==> src/rtl/saph_fpu_pkg.sv <==
// Shared types for the FPU crossbar: 32-bit float container, 2-bit mode index, index-width helper.
// Latency: none (types and constants only).
// Backpressure: none (types and constants only).
package saph_fpu_pkg;

   typedef logic [31:0] float;
   typedef logic [1:0]  fpu_mode_t;

   localparam int FPU_MODES = 4;

   // Width of an index into n items; never narrower than one bit so a single item still gets a port.
   function automatic int idx_w(input int n);
      return (n > 1) ? $clog2(n) : 1;
   endfunction

endpackage

==> src/rtl/saph_fpu_xbar_if.sv <==
// Bundle of requester-side and FPU-side signals around the FPU crossbar.
// Latency: none (wiring only).
// Backpressure: req_ready per requester, fpu_ready per FPU.
interface saph_fpu_xbar_if
   import saph_fpu_pkg::*;
#(
   parameter int REQS = 2,
   parameter int FPUS = 2
) ();

   // Requester side
   logic      [REQS-1:0]                req_trig;
   fpu_mode_t [REQS-1:0]                req_mode;
   float      [REQS-1:0]                req_lhs;
   float      [REQS-1:0]                req_rhs;
   logic      [REQS-1:0]                req_ready;
   logic      [REQS-1:0]                req_nomode;
   logic      [REQS-1:0]                resp_valid;
   float      [REQS-1:0]                resp_res;

   // FPU side
   logic      [FPUS-1:0][FPU_MODES-1:0] fpu_has_modes;
   logic      [FPUS-1:0]                fpu_ready;
   logic      [FPUS-1:0]                fpu_trig;
   fpu_mode_t [FPUS-1:0]                fpu_mode;
   float      [FPUS-1:0]                fpu_lhs;
   float      [FPUS-1:0]                fpu_rhs;
   float      [FPUS-1:0]                fpu_res;

   // Crossbar view
   modport slave (
      input  req_trig, req_mode, req_lhs, req_rhs,
      output req_ready, req_nomode, resp_valid, resp_res,
      input  fpu_has_modes, fpu_ready, fpu_res,
      output fpu_trig, fpu_mode, fpu_lhs, fpu_rhs
   );

   // Environment view (lanes plus FPU pool)
   modport master (
      output req_trig, req_mode, req_lhs, req_rhs,
      input  req_ready, req_nomode, resp_valid, resp_res,
      output fpu_has_modes, fpu_ready, fpu_res,
      input  fpu_trig, fpu_mode, fpu_lhs, fpu_rhs
   );

endinterface

==> src/rtl/saph_fpu_tagpipe.sv <==
// Per-FPU return-tag shift register: carries {valid, requester index} alongside the FPU pipeline.
// Latency: LATENCY cycles from issue_vld to ret_vld.
// Backpressure: none; shifts every cycle unconditionally, so issue and retire may coincide.
module saph_fpu_tagpipe
   import saph_fpu_pkg::*;
#(
   parameter int REQS    = 2,
   parameter int LATENCY = 3
) (
   input  logic                     clk,
   input  logic                     rst_n,
   input  logic                     issue_vld,
   input  logic [idx_w(REQS)-1:0]   issue_idx,
   output logic                     ret_vld,
   output logic [idx_w(REQS)-1:0]   ret_idx
);

   localparam int IW = idx_w(REQS);

   logic [LATENCY-1:0]         vld;
   logic [LATENCY-1:0][IW-1:0] idx;

   // Shift tags one stage per cycle; reset drops everything in flight.
   always_ff @(posedge clk or negedge rst_n) begin
      if (!rst_n) begin
         vld <= '0;
         idx <= '0;
      end else begin
         vld[0] <= issue_vld;
         idx[0] <= issue_idx;
         for (int s = 1; s < LATENCY; s++) begin
            vld[s] <= vld[s-1];
            idx[s] <= idx[s-1];
         end
      end
   end

   assign ret_vld = vld[LATENCY-1];
   assign ret_idx = idx[LATENCY-1];

endmodule

==> src/rtl/saph_fpu_xbar.sv <==
// Multi-requester to multi-FPU crossbar; grants are combinational, results routed back by tag.
// Latency: grant same cycle, response exactly LATENCY cycles after grant.
// Backpressure: ungranted requesters see req_ready low and hold; no buffering. SAPH_FPU_XBAR_RR_EN enables round-robin.
module saph_fpu_xbar
   import saph_fpu_pkg::*;
#(
   parameter int REQS    = 2,
   parameter int FPUS    = 2,
   parameter int LATENCY = 3
) (
   input  logic           clk,
   input  logic           rst_n,
   saph_fpu_xbar_if.slave bus
);

   localparam int IW = idx_w(REQS);
   typedef logic [IW-1:0] idx_t;

   if (LATENCY < 1) begin : g_bad_latency
      $error("saph_fpu_xbar: LATENCY must be >= 1");
   end
   if (REQS < 1) begin : g_bad_reqs
      $error("saph_fpu_xbar: REQS must be >= 1");
   end
   if (FPUS < 1) begin : g_bad_fpus
      $error("saph_fpu_xbar: FPUS must be >= 1");
   end

   idx_t            rr;
   logic [REQS-1:0] grant;
   logic [REQS-1:0] nomode;
   logic [FPUS-1:0] claimed;
   logic [FPUS-1:0] issue;
   idx_t [FPUS-1:0] fpu_sel;
   logic [FPUS-1:0] ret_vld;
   idx_t [FPUS-1:0] ret_idx;

   // Visit requesters from rr onward; each takes the lowest ready, capable, unclaimed FPU.
   always_comb begin
      int   ri;
      idx_t r;
      logic supported;
      logic done;
      grant     = '0;
      nomode    = '0;
      claimed   = '0;
      fpu_sel   = '0;
      ri        = 0;
      r         = '0;
      supported = 1'b0;
      done      = 1'b0;
      for (int k = 0; k < REQS; k++) begin
         ri = int'(rr) + k;
         if (ri >= REQS) ri -= REQS;
         r = idx_t'(ri);
         supported = 1'b0;
         for (int f = 0; f < FPUS; f++) begin
            if (bus.fpu_has_modes[f][bus.req_mode[r]]) supported = 1'b1;
         end
         done = 1'b0;
         if (bus.req_trig[r] && !supported) begin
            nomode[r] = 1'b1;
         end else if (bus.req_trig[r]) begin
            for (int f = 0; f < FPUS; f++) begin
               if (!done && bus.fpu_ready[f] && !claimed[f] &&
                   bus.fpu_has_modes[f][bus.req_mode[r]]) begin
                  claimed[f] = 1'b1;
                  fpu_sel[f] = r;
                  grant[r]   = 1'b1;
                  done       = 1'b1;
               end
            end
         end
      end
   end

`ifdef SAPH_FPU_XBAR_RR_EN
   idx_t rr_nxt;
   logic any_grant;

   // Next pointer sits one past the granted requester nearest the head of the visiting order.
   always_comb begin
      int ri;
      rr_nxt    = rr;
      any_grant = 1'b0;
      ri        = 0;
      for (int k = REQS - 1; k >= 0; k--) begin
         ri = int'(rr) + k;
         if (ri >= REQS) ri -= REQS;
         if (grant[idx_t'(ri)]) begin
            any_grant = 1'b1;
            rr_nxt    = (ri == REQS - 1) ? '0 : idx_t'(ri + 1);
         end
      end
   end

   // Pointer moves only on cycles that produced at least one grant.
   always_ff @(posedge clk or negedge rst_n) begin
      if (!rst_n)         rr <= '0;
      else if (any_grant) rr <= rr_nxt;
   end
`else
   // Fixed priority: requester 0 always heads the visiting order.
   assign rr = '0;
`endif

   // Drive issue and handshake outputs; all held quiet while reset is asserted.
   always_comb begin
      issue          = claimed & {FPUS{rst_n}};
      bus.fpu_trig   = issue;
      bus.fpu_mode   = '0;
      bus.fpu_lhs    = '0;
      bus.fpu_rhs    = '0;
      for (int f = 0; f < FPUS; f++) begin
         if (issue[f]) begin
            bus.fpu_mode[f] = bus.req_mode[fpu_sel[f]];
            bus.fpu_lhs[f]  = bus.req_lhs[fpu_sel[f]];
            bus.fpu_rhs[f]  = bus.req_rhs[fpu_sel[f]];
         end
      end
      bus.req_ready  = grant & {REQS{rst_n}};
      bus.req_nomode = nomode & {REQS{rst_n}};
   end

   for (genvar f = 0; f < FPUS; f++) begin : g_tag
      saph_fpu_tagpipe #(
         .REQS    (REQS),
         .LATENCY (LATENCY)
      ) u_tagpipe (
         .clk       (clk),
         .rst_n     (rst_n),
         .issue_vld (issue[f]),
         .issue_idx (fpu_sel[f]),
         .ret_vld   (ret_vld[f]),
         .ret_idx   (ret_idx[f])
      );
   end

   // Route retiring results home; a requester is granted once per cycle, so OR-merge never collides.
   always_comb begin
      bus.resp_valid = '0;
      bus.resp_res   = '0;
      for (int f = 0; f < FPUS; f++) begin
         if (ret_vld[f]) begin
            bus.resp_valid[ret_idx[f]] = 1'b1;
            bus.resp_res[ret_idx[f]]   = bus.resp_res[ret_idx[f]] | bus.fpu_res[f];
         end
      end
   end

endmodule

==> src/flat_wrapper.sv <==
// flat-port wrapper written by rule: the top's interface ports become plain ports
module saph_fpu_xbar_flat import saph_fpu_pkg::*;
#(
   parameter int REQS    = 2,
   parameter int FPUS    = 2,
   parameter int LATENCY = 3
)
  (clk, rst_n, bus_req_trig, bus_req_mode, bus_req_lhs, bus_req_rhs, bus_req_ready, bus_req_nomode, bus_resp_valid, bus_resp_res, bus_fpu_has_modes, bus_fpu_ready, bus_fpu_res, bus_fpu_trig, bus_fpu_mode, bus_fpu_lhs, bus_fpu_rhs);
  saph_fpu_xbar_if #(.REQS(REQS), .FPUS(FPUS)) bus_i ();
  input  logic clk;
  input  logic rst_n;
  input wire logic [$bits(bus_i.req_trig)-1:0] bus_req_trig;
  input wire logic [$bits(bus_i.req_mode)-1:0] bus_req_mode;
  input wire logic [$bits(bus_i.req_lhs)-1:0] bus_req_lhs;
  input wire logic [$bits(bus_i.req_rhs)-1:0] bus_req_rhs;
  output wire logic [$bits(bus_i.req_ready)-1:0] bus_req_ready;
  output wire logic [$bits(bus_i.req_nomode)-1:0] bus_req_nomode;
  output wire logic [$bits(bus_i.resp_valid)-1:0] bus_resp_valid;
  output wire logic [$bits(bus_i.resp_res)-1:0] bus_resp_res;
  input wire logic [$bits(bus_i.fpu_has_modes)-1:0] bus_fpu_has_modes;
  input wire logic [$bits(bus_i.fpu_ready)-1:0] bus_fpu_ready;
  input wire logic [$bits(bus_i.fpu_res)-1:0] bus_fpu_res;
  output wire logic [$bits(bus_i.fpu_trig)-1:0] bus_fpu_trig;
  output wire logic [$bits(bus_i.fpu_mode)-1:0] bus_fpu_mode;
  output wire logic [$bits(bus_i.fpu_lhs)-1:0] bus_fpu_lhs;
  output wire logic [$bits(bus_i.fpu_rhs)-1:0] bus_fpu_rhs;
  assign bus_i.req_trig = bus_req_trig;
  assign bus_i.req_mode = bus_req_mode;
  assign bus_i.req_lhs = bus_req_lhs;
  assign bus_i.req_rhs = bus_req_rhs;
  assign bus_req_ready = bus_i.req_ready;
  assign bus_req_nomode = bus_i.req_nomode;
  assign bus_resp_valid = bus_i.resp_valid;
  assign bus_resp_res = bus_i.resp_res;
  assign bus_i.fpu_has_modes = bus_fpu_has_modes;
  assign bus_i.fpu_ready = bus_fpu_ready;
  assign bus_i.fpu_res = bus_fpu_res;
  assign bus_fpu_trig = bus_i.fpu_trig;
  assign bus_fpu_mode = bus_i.fpu_mode;
  assign bus_fpu_lhs = bus_i.fpu_lhs;
  assign bus_fpu_rhs = bus_i.fpu_rhs;
  saph_fpu_xbar #(.REQS(REQS), .FPUS(FPUS), .LATENCY(LATENCY)) u_core (.clk(clk), .rst_n(rst_n), .bus(bus_i));
endmodule
==> config.mk <==
export PLATFORM = asap7
export DESIGN_NAME = saph_fpu_xbar_flat
export DESIGN_NICKNAME = d
export VERILOG_FILES = /design/src/rtl/saph_fpu_pkg.sv /design/src/rtl/saph_fpu_xbar_if.sv /design/src/rtl/saph_fpu_tagpipe.sv /design/src/rtl/saph_fpu_xbar.sv /design/src/flat_wrapper.sv
export SDC_FILE = /design/constraint.sdc
export NUM_CORES = 1
export LEC_CHECK = 0
export ABC_AREA = 1
export BUFFER_PORTS_ARGS = -buffer_cell BUFx2_ASAP7_75t_R
export CORE_MARGIN = 1.2
export CORE_UTILIZATION = 48
export CORNER = BC
export CTS_CLUSTER_SIZE = 14
export DETAILED_ROUTE_END_ITERATION = 16
export MAX_ROUTING_LAYER = M5
export PLACE_DENSITY = 0.9
export SLEW_MARGIN = 20
export SYNTH_ARGS = -nofsm -noshare
export SYNTH_HDL_FRONTEND = slang
export SYNTH_SLANG_ARGS = --single-unit
==> constraint.sdc <==
# times in ps, capacitances in fF
create_clock -name clk -period 650 [get_ports clk]
set_input_delay 130 -clock clk [delete_from_list [all_inputs] [get_ports clk]]
set_output_delay 130 -clock clk [all_outputs]
set_load 1 [all_outputs]
Word level (Yosys, flattened, before mapping)
Index checks and enable logic that the tools add are counted.

cells by class
  order comparisons = 8
  muxes and demuxes = 72
  bitwise logic cells = 7
  reduce and logical (&&, ||, !) cells = 18

operator list
  kind                  count
  $mux W32              17
  $mux W64              2
  $and A64 B64 Y64      1
  $bwmux W64            1
  $demux W32 S1         2
  $or A32 B32 Y32       2
  $mux W2               21
  $mux W1               23
  $logic_and A1 B1 Y1   12
  $bmux W1 S2           4
  $lt A1 B2 Y1 const B  4
  $and A2 B2 Y2         3
  $logic_not A1 Y1      6
  $lt A2 B3 Y1 const B  2
  $demux W1 S1          2
  $ge A1 B1 Y1 const B  2
  $or A2 B2 Y2          1

storage, ports and cells
  register bits after elaboration = 12
  input port bits = 210
  output and inout port bits = 204
  word-level logic and storage cells = 113

Logic depth before layout (Yosys ltp)
Gate-level depths: netlist of run 1.

  depth after elaboration = 29
  depth in mapped cells = 13
  mapped depth without buffers = 9

By module
A second synthesis of run 1 with hierarchy kept.

unflattened totals
  cell total of the unflattened synthesis = 820
  area, all modules = 73.891 um^2

by module, submodules not included
  module            instances  cells an instance  area each (um^2)  sequential area each (um^2)
  saph_fpu_xbar     1          794                68.380            0.000
  saph_fpu_tagpipe  2          13                 2.756             2.274

Worst setup path after synthesis of run 1
No wires, ideal clock.

  kind = in2out
  start point = input port bus_req_mode[0]
  end point = output port bus_fpu_trig[1]
  data arrival time = 336.2 ps
  data required time = 520.0 ps
  slack = 183.8 ps
  stages = 13
  buffers on the path = 4
  cells stage by stage = BUFx2 > INVx2 > NOR2x1 > NOR2x1 > OAI21x1 > OAI21x1 > NAND2x1 > INVx2 > OAI21x1 > BUFx3 > BUFx4f > INVx1 > BUFx2

on the way
  cells in the longest elaborated chain, start to end = 21
  elaborated cells between the ends (all ways) = 33
  classes of those cells = mux: 18; bitwise: 1; reduce/logical: 14

RTL lines
  element                           line                                      RTL
  start, declared                   flat_wrapper.sv:13                        input wire logic [$bits(bus_i.req_mode)-1:0] bus_req_mode;
  $bmux W1 S2                       saph_fpu_xbar.sv:58, saph_fpu_xbar.sv:66
  $mux W1 (implied by the code)     saph_fpu_xbar.sv:58, saph_fpu_xbar.sv:66
  $mux W1 (2 in a row)              saph_fpu_xbar.sv:58                       if (bus.fpu_has_modes[f][bus.req_mode[r]]) supported = 1'b1;
  $logic_not A1 Y1                  saph_fpu_xbar.sv:61                       if (bus.req_trig[r] && !supported) begin
  $logic_and A1 B1 Y1               saph_fpu_xbar.sv:61
  $mux W2 *                         saph_fpu_xbar.sv:61
  $logic_not A1 Y1                  saph_fpu_xbar.sv:65                       if (!done && bus.fpu_ready[f] && !claimed[f] &&
  $logic_and A1 B1 Y1 (2 in a row)  saph_fpu_xbar.sv:65
  $mux W1                           saph_fpu_xbar.sv:65
  $mux W1                           saph_fpu_xbar.sv:63                       end else if (bus.req_trig[r]) begin
  $mux W1                           saph_fpu_xbar.sv:61
  $logic_not A1 Y1                  saph_fpu_xbar.sv:65
  $logic_and A1 B1 Y1 (3 in a row)  saph_fpu_xbar.sv:65
  $mux W1                           saph_fpu_xbar.sv:65
  $mux W2                           saph_fpu_xbar.sv:63
  $mux W2 *                         saph_fpu_xbar.sv:61
  $and A2 B2 Y2 *                   saph_fpu_xbar.sv:109                      issue = claimed & {FPUS{rst_n}};
  end, declared                     flat_wrapper.sv:23                        output wire logic [$bits(bus_i.fpu_trig)-1:0] bus_fpu_trig;

Every way passes the cells marked *; elsewhere a longest branch is shown, timed or not. The select of a mux whose other input is x is not followed.

Worst setup path after layout of run 1
  start point = input port bus_req_mode[0]
  end point = output port bus_fpu_lhs[42]

on the way
  cells in the longest elaborated chain, start to end = 23
  elaborated cells between the ends (all ways) = 39
  classes of those cells = mux: 24; bitwise: 1; reduce/logical: 14

RTL lines
  element                                        line                                      RTL
  $bmux W1 S2                                    saph_fpu_xbar.sv:58, saph_fpu_xbar.sv:66
  $mux W1 (implied by the code)                  saph_fpu_xbar.sv:58, saph_fpu_xbar.sv:66
  $mux W1 (2 in a row)                           saph_fpu_xbar.sv:58
  $logic_not A1 Y1                               saph_fpu_xbar.sv:61
  $logic_and A1 B1 Y1                            saph_fpu_xbar.sv:61
  $mux W2 *                                      saph_fpu_xbar.sv:61
  $logic_not A1 Y1                               saph_fpu_xbar.sv:65
  $logic_and A1 B1 Y1 (2 in a row)               saph_fpu_xbar.sv:65
  [... 4 more ...]                               -
  $logic_and A1 B1 Y1                            saph_fpu_xbar.sv:65
  $logic_and A1 B1 Y1 * (2 in a row)             saph_fpu_xbar.sv:65
  $mux W1 *                                      saph_fpu_xbar.sv:65
  $mux W2 *                                      saph_fpu_xbar.sv:63
  $mux W2 *                                      saph_fpu_xbar.sv:61
  net u_core.g_tag[1].u_tagpipe.issue_idx        saph_fpu_tagpipe.sv:13                    input logic [idx_w(REQS)-1:0] issue_idx,
  $mux W32 (implied by the code) * (2 in a row)  saph_fpu_xbar.sv:117                      bus.fpu_lhs[f] = bus.req_lhs[fpu_sel[f]];
  $mux W32 *                                     saph_fpu_xbar.sv:115                      if (issue[f]) begin
  end, declared                                  flat_wrapper.sv:25                        output wire logic [$bits(bus_i.fpu_lhs)-1:0] bus_fpu_lhs;

The timed path passes the listed nets; every way through them passes the cells marked *. The select of a mux whose other input is x is not followed.

==> results of run 1 <==
report_power, final:
part	internal, uW	leakage (uW)	switching [uW]
Sequential	19.0	0.00124	1.51
Clock	11.0	0.000228	8.31
Combinational	71.7	0.0569	98.9
Total	102	0.0584	109
worst paths after layout:
check                                                  from                           endpoint  cells after the start
setup / recovery                            bus_req_mode[0]                    bus_fpu_lhs[42]                     12
hold / removal             u_core.g_tag[1].u_tagpipe.vld[1]   u_core.g_tag[1].u_tagpipe.vld[2]                      1
setup reg to reg           u_core.g_tag[0].u_tagpipe.idx[1]  u_core.g_tag[0].u_tagpipe.ret_idx                      1
hold reg to reg            u_core.g_tag[1].u_tagpipe.vld[1]   u_core.g_tag[1].u_tagpipe.vld[2]                      1
max in group asynchronous                             rst_n   u_core.g_tag[0].u_tagpipe.vld[2]                      1
min in group asynchronous                             rst_n   u_core.g_tag[1].u_tagpipe.vld[0]                      1
logic make-up after synthesis:
logic type | Yosys count | share of synthesized area
flip-flops | 12 | 0.06181
buffers and inverters | 230 | 0.1694
AO/OA/AOI/OAI | 216 | 0.3407
other | 1 | 0.0005943
AND/OR/NAND/NOR | 359 | 0.4275
cells in the mapped netlist, drive strengths merged:
cell and n:
AND5 2, INV 156, AND2 2, OAI21 6, NOR2 208, AOI21 141, AO21 3, BUF 74
AO32 64, OR2 2, DFFASRHQN 12, NAND2 145, OA21 2, TIEHI 1
routing by layer:
layer  wire length (um)  global-route usage  vias up
M3                 1143              0.2652      829
M4                  469             0.07607      202
M2                  762              0.2639     4214
M7                    0                   -        -
M5                  239             0.06332        0
M6                    0                   -        0
M1                    -                   -     3283
through the flow:
stage / instances / instance area, um^2 / utilization
after detailed placement: 1266 / 102.5 / 0.6852
final: 1269 / 102.8 / 0.6873
after global routing: 1269 / 102.8 / 0.6873
after floorplan: 829 / 74.08 / -
after CTS: 1269 / 102.8 / 0.6872
after global placement: 1266 / 102.5 / 0.6852
area by class of cell:
cell class / count / share of cell area
timing repair buffer: 421 / 0.3036
sequential: 12 / 0.04424
tap: 90 / 0.02552
multi-input combinational: 575 / 0.5516
tie: 12 / 0.005105
clock buffer: 3 / 0.002978
inverter: 156 / 0.06693
state kept, by name, summed over array words and instances (netlist names):
signal,count
u_core.g_tag.u_tagpipe.idx,4
u_core.g_tag.u_tagpipe.vld,6
u_core.g_tag.u_tagpipe.ret_idx,2
worst max-delay path: stages:
cell,delay [ps]
BUFx2,20
INVx2,14
NOR2x1,11
NOR2x1,14
OAI21x1,21
OAI21x1,21
NAND2x2,53
INVx2,13
OAI21x1,13
BUFx6f,27
NOR2x1,28
BUFx2,22
==> metrics.yaml, run 1 <==
final_layout:
  layout_common_cells: "413 x BUFx2, 207 x NOR2x1, 152 x INVx1, 143 x NAND2x1, 141 x AOI21x1"
  layout-drive-gt1-share: 0.3707
  final-seq-area_um2: 4.549
  final.fill_count: 777
  syn2layout_area_growth_pct: 39.70
  finalNetCount: 1391
  layout_commonest_cell: "BUFx2"
  n_antenna_cell: 0
  multi_input_area_um2: 56.72
routing:
  routed_wl_mm: 2.614
  drc: 0
  ant_nets: 0
  vias: 8528
  wl_per_cell_um: 2.060
  vias_per_cell: 6.720
  drt_iter0_drc: 238
  first_pass_iters: 4
die:
  rows: 45
  die_w_um: 14.78
  die_y_um: 14.78
  die_area_um2: 218.5
  ios: 414
  core_area_um2: 149.6
  start_util: 0.4920
synth:
  yosys_warnings: 1
  syn_inst: 818
  synth_seq_cells: 12
  netlist_area_um2: 73.60
  ys_seq_area_frac: 0.06181
  synth.distinct_cells: 17
  avgSynthCellArea_um2: 0.08998
  synthTopCellsByArea: "NOR2x1 25%, AOI21x1 22%, NAND2x1 17%"
  synth_top_area_cell: "NOR2x1"
  yosysTopAreaCellShare: 0.2472
setup_path:
  worstPathRequired_ps: 520
  crit_arrival_ps: 469
  cp-end-kind: "output pin"
  cp_max_fo: 67
  start_kind: "input pin"
  crit_type: "in -> out"
  ff2ff_setup_slack_ps: 590
place:
  dpl.hpwl_mm: 2.129
  post-place-ws_ps: 102.9
  gp_congestion: 0.6571
  port_buffers: 413
cts:
  cts-htree-levels: 1
  hold_buffers: 0
  cts_tree: "done"
  clk_path_buf_depth: 2
  post_cts_resized: 0
  numClockSinks: 12
  insertion_delay_ps: 35
  numCtsBuffers: 3
  cts_setup_buffers: 0
  path_clk_slew_ps: 11
  root_buffer: "BUFx4"
sta:
  maxSlewHeadroom: 0.1481
  worst_slew_pin_slew_ps: 272.6
  maxSlewViolCount: 0
  hold_ws_ps: 30.19
  setup_violations: 0
  finalWorstSetupSlack_ps: 51.26
  rsz0062_at_grt: "false"
  period_share: 0.9211
  finalHoldViolCount: 0
  setup_tns_ps: 0
  period_needed_ps: 598.7
  fmax_mhz: 1670
  fin_skew_ps: 0.7619
grt:
  overflow: 0
  grt_pass1_wl_mm: 3.890
  grt_max_degree: 69
  first_global_vias: 8052
  track_usage: 0.1773
pwr:
  cellPowerDensity_mw_per_mm2: 2047
  p_leak_uw: 0.05841
  ir_worst_vdd_v: 0.001003
  totalPowerFinal_uw: 210.5
worst_hold_path:
  worstHoldPathType: "reg -> reg"
outcome:
  outcome: "finished, final reports clean"
flow_run:
  maxCapViolCount: 0
Power figures use the tool's default switching activity.
==> run 2: changes to the inputs <==
==> constraint.sdc (replaced) <==
# times in ps, capacitances in fF
create_clock -name clk -period 650 [get_ports clk]
set_input_delay 32.5 -clock clk [delete_from_list [all_inputs] [get_ports clk]]
set_output_delay 32.5 -clock clk [all_outputs]
set_load 1 [all_outputs]
==> run 2 against run 1 <==
  * Total power increased by 4.1%
  * Worst hold slack got worse by 25 ps
  * Fmax increased by 37%
  * Combinational power about the same
  * Count of clock-buffer cells in the layout increased by 1
  * Worst setup slack improved by 160 ps
  * Critical path depth unchanged
  * Critical path type unchanged
==> metrics.yaml, run 2 (same netlist as run 1, synthesis figures left out) <==
routing:
  wl_per_cell_um: 2.075  # was 2.060 um
  vias_per_cell: 6.719  # was 6.720
  drt_iter0_drc: 270  # was 238
  first_pass_iters: 4  # unchanged
  vias: 8546  # was 8528
  drc: 0  # unchanged
  routed_wl_mm: 2.639  # was 2.614 mm
  ant_nets: 0  # unchanged
cts:
  root_buffer: "BUFx4"  # unchanged
  insertion_delay_ps: 36  # was 35 ps
  cts-htree-levels: 1  # unchanged
  numClockSinks: 12  # unchanged
  hold_buffers: 0  # unchanged
  post_cts_resized: 0  # unchanged
  numCtsBuffers: 3  # unchanged
  clk_path_buf_depth: 2  # unchanged
  cts_tree: "done"  # unchanged
  path_clk_slew_ps: 13  # was 11 ps
  cts_setup_buffers: 0  # unchanged
sta:
  rsz0062_at_grt: "false"  # unchanged
  period_needed_ps: 436.7  # was 598.7 ps
  setup_tns_ps: 0  # unchanged
  fin_skew_ps: 0.5145  # was 0.7619 ps
  maxSlewHeadroom: 0.2446  # was 0.1481
  worst_slew_pin_slew_ps: 241.7  # was 272.6 ps
  period_share: 0.6718  # was 0.9211
  setup_violations: 0  # unchanged
  fmax_mhz: 2290  # was 1670 MHz
  maxSlewViolCount: 0  # unchanged
  finalHoldViolCount: 0  # unchanged
final_layout:
  final_area_um2: 103.1  # was 102.8 um^2
  registers.top_by_ff_count: "u_core.g_tag.u_tagpipe.vld"  # unchanged
  layout_commonest_cell: "BUFx2"  # unchanged
  largest_register_ffs: 6  # unchanged
  layout-drive-gt1-share: 0.3723  # was 0.3707
  n_antenna_cell: 0  # unchanged
  syn2layout_area_growth_pct: 40.01  # was 39.70%
  final.fill_count: 778  # was 777
  finalNetCount: 1393  # was 1391
  layout_common_cells: "413 x BUFx2, 207 x NOR2x1, 152 x INVx1, 143 x NAND2x1, 141 x AOI21x1"  # unchanged
grt:
  grt_pass1_wl_mm: 3.897  # was 3.890 mm
  track_usage: 0.1779  # was 0.1773
  first_global_vias: 8069  # was 8052
  overflow: 0  # unchanged
  grt_max_degree: 68  # was 69
setup_path:
  crit_chain: "BUFx2 -> INVx2 -> NOR2x1 -> NOR2x1 -> OAI21x1 -> OAI21x1 -> NOR2x2 -> INVx2 -> BUFx3 -> NAND2x1 -> AOI21x1 -> BUFx2"  # was BUFx2 -> INVx2 -> NOR2x1 -> NOR2x1 -> OAI21x1 -> OAI21x1 -> NAND2x2 -> INVx2 -> OAI21x1 -> BUFx6f -> NOR2x1 -> BUFx2
  cp_max_fo: 45  # was 67
  start_kind: "input pin"  # unchanged
  crit_slowest_cell: "INVx2"  # was NAND2x2
  worstPathRequired_ps: 618  # was 520 ps
  crit_arrival_ps: 404  # was 469 ps
  crit_type: "in -> out"  # unchanged
  cp-end-kind: "output pin"  # unchanged
  slowest_delay_ps: 91  # was 53 ps
die:
  core_area_um2: 149.6  # unchanged
  die_w_um: 14.78  # unchanged
  ios: 414  # unchanged
  die_area_um2: 218.5  # unchanged
  die_y_um: 14.78  # unchanged
  rows: 45  # unchanged
  start_util: 0.4920  # unchanged
place:
  dpl.hpwl_mm: 2.187  # was 2.129 mm
  gp_congestion: 0.6420  # was 0.6571
  port_buffers: 413  # unchanged
  dpl_cell_area_um2: 102.6  # was 102.5 um^2
pwr:
  totalPowerFinal_uw: 219.1  # was 210.5 uW
  cellPowerDensity_mw_per_mm2: 2126  # was 2047 mW/mm^2
  p_leak_uw: 0.05851  # was 0.05841 uW
  ir_worst_vdd_v: 0.0007626  # was 0.001003 V
flow_run:
  maxCapViolCount: 0  # unchanged
worst_hold_path:
  worstHoldPathType: "in -> async"  # was reg -> reg
outcome:
  outcome: "finished, final reports clean"  # unchanged
## run 2: through the flow
| stage | hold slack [ps] | std cells | util | setup slack, ps |
|---|---|---|---|---|
| floorplan | 15.60 | 829 | - | 378.8 |
| global placement | 30.87 | 1267 | 0.6842 | 232.1 |
| detailed placement | 31.06 | 1268 | 0.6856 | 226.8 |
| CTS | 4.234 | 1272 | 0.6888 | 225.7 |
| global route | 5.405 | 1272 | 0.6889 | 203.6 |
| finish | 5.494 | 1272 | 0.6889 | 213.3 |
## run 2: cell type report
cell class              instances  area, um^2  share of cell area
clock buffers                   4      0.4811            0.004669
inverters                     156       6.882             0.06678
multi-input cells             575       56.72              0.5504
flip-flops and latches         12       4.549             0.04414
well taps                      90       2.624             0.02547
tie cells                      12      0.5249            0.005093
repair buffers                423       31.27              0.3035
## run 2: path summary, 6_finish.rpt
check / start / endpoint / slack (ps) / cells after the start
worst max-delay path: bus_req_mode[0] / bus_fpu_rhs[17] / 213 / 12
max in group asynchronous: rst_n / u_core.g_tag[1].u_tagpipe.vld[2] / 632 / 1
worst min register to register: u_core.g_tag[1].u_tagpipe.vld[0] / u_core.g_tag[1].u_tagpipe.vld[1] / 30 / 1
worst min-delay path: rst_n / u_core.g_tag[0].u_tagpipe.idx[1] / 5 / 1
worst max register to register: u_core.g_tag[0].u_tagpipe.vld[1] / u_core.g_tag[0].u_tagpipe.vld[2] / 591 / 1
min in group clk: u_core.g_tag[1].u_tagpipe.vld[0] / u_core.g_tag[1].u_tagpipe.vld[1] / 30 / 1
## run 2: critical path: cells and delay by family
kind / cells / cell delay, ps
simple gates: 4 / 89
buf+inv: 5 / 206
compound gates: 3 / 45
## run 2: routing by layer
| layer | GRT usage | share of wire | routed length [um] | up-vias |
|---|---|---|---|---|
| M3 | 0.2768 | 0.45 | 1177 | 886 |
| M7 | - | 0 | 0 | - |
| M1 | - | - | - | 3288 |
| M2 | 0.2602 | 0.28 | 730 | 4160 |
| M4 | 0.07497 | 0.19 | 510 | 212 |
| M5 | 0.05583 | 0.084 | 221 | 0 |
| M6 | - | 0 | 0 | 0 |
## run 2: power breakdown
group | leakage (uW) | switching (uW) | total, uW | internal (uW)
clock | 0.000381 | 9.13 | 27.0 | 17.9
combinational | 0.0569 | 99.0 | 172 | 72.5
sequential | 0.00124 | 1.51 | 20.5 | 19.0
total | 0.0585 | 110 | 219 | 109
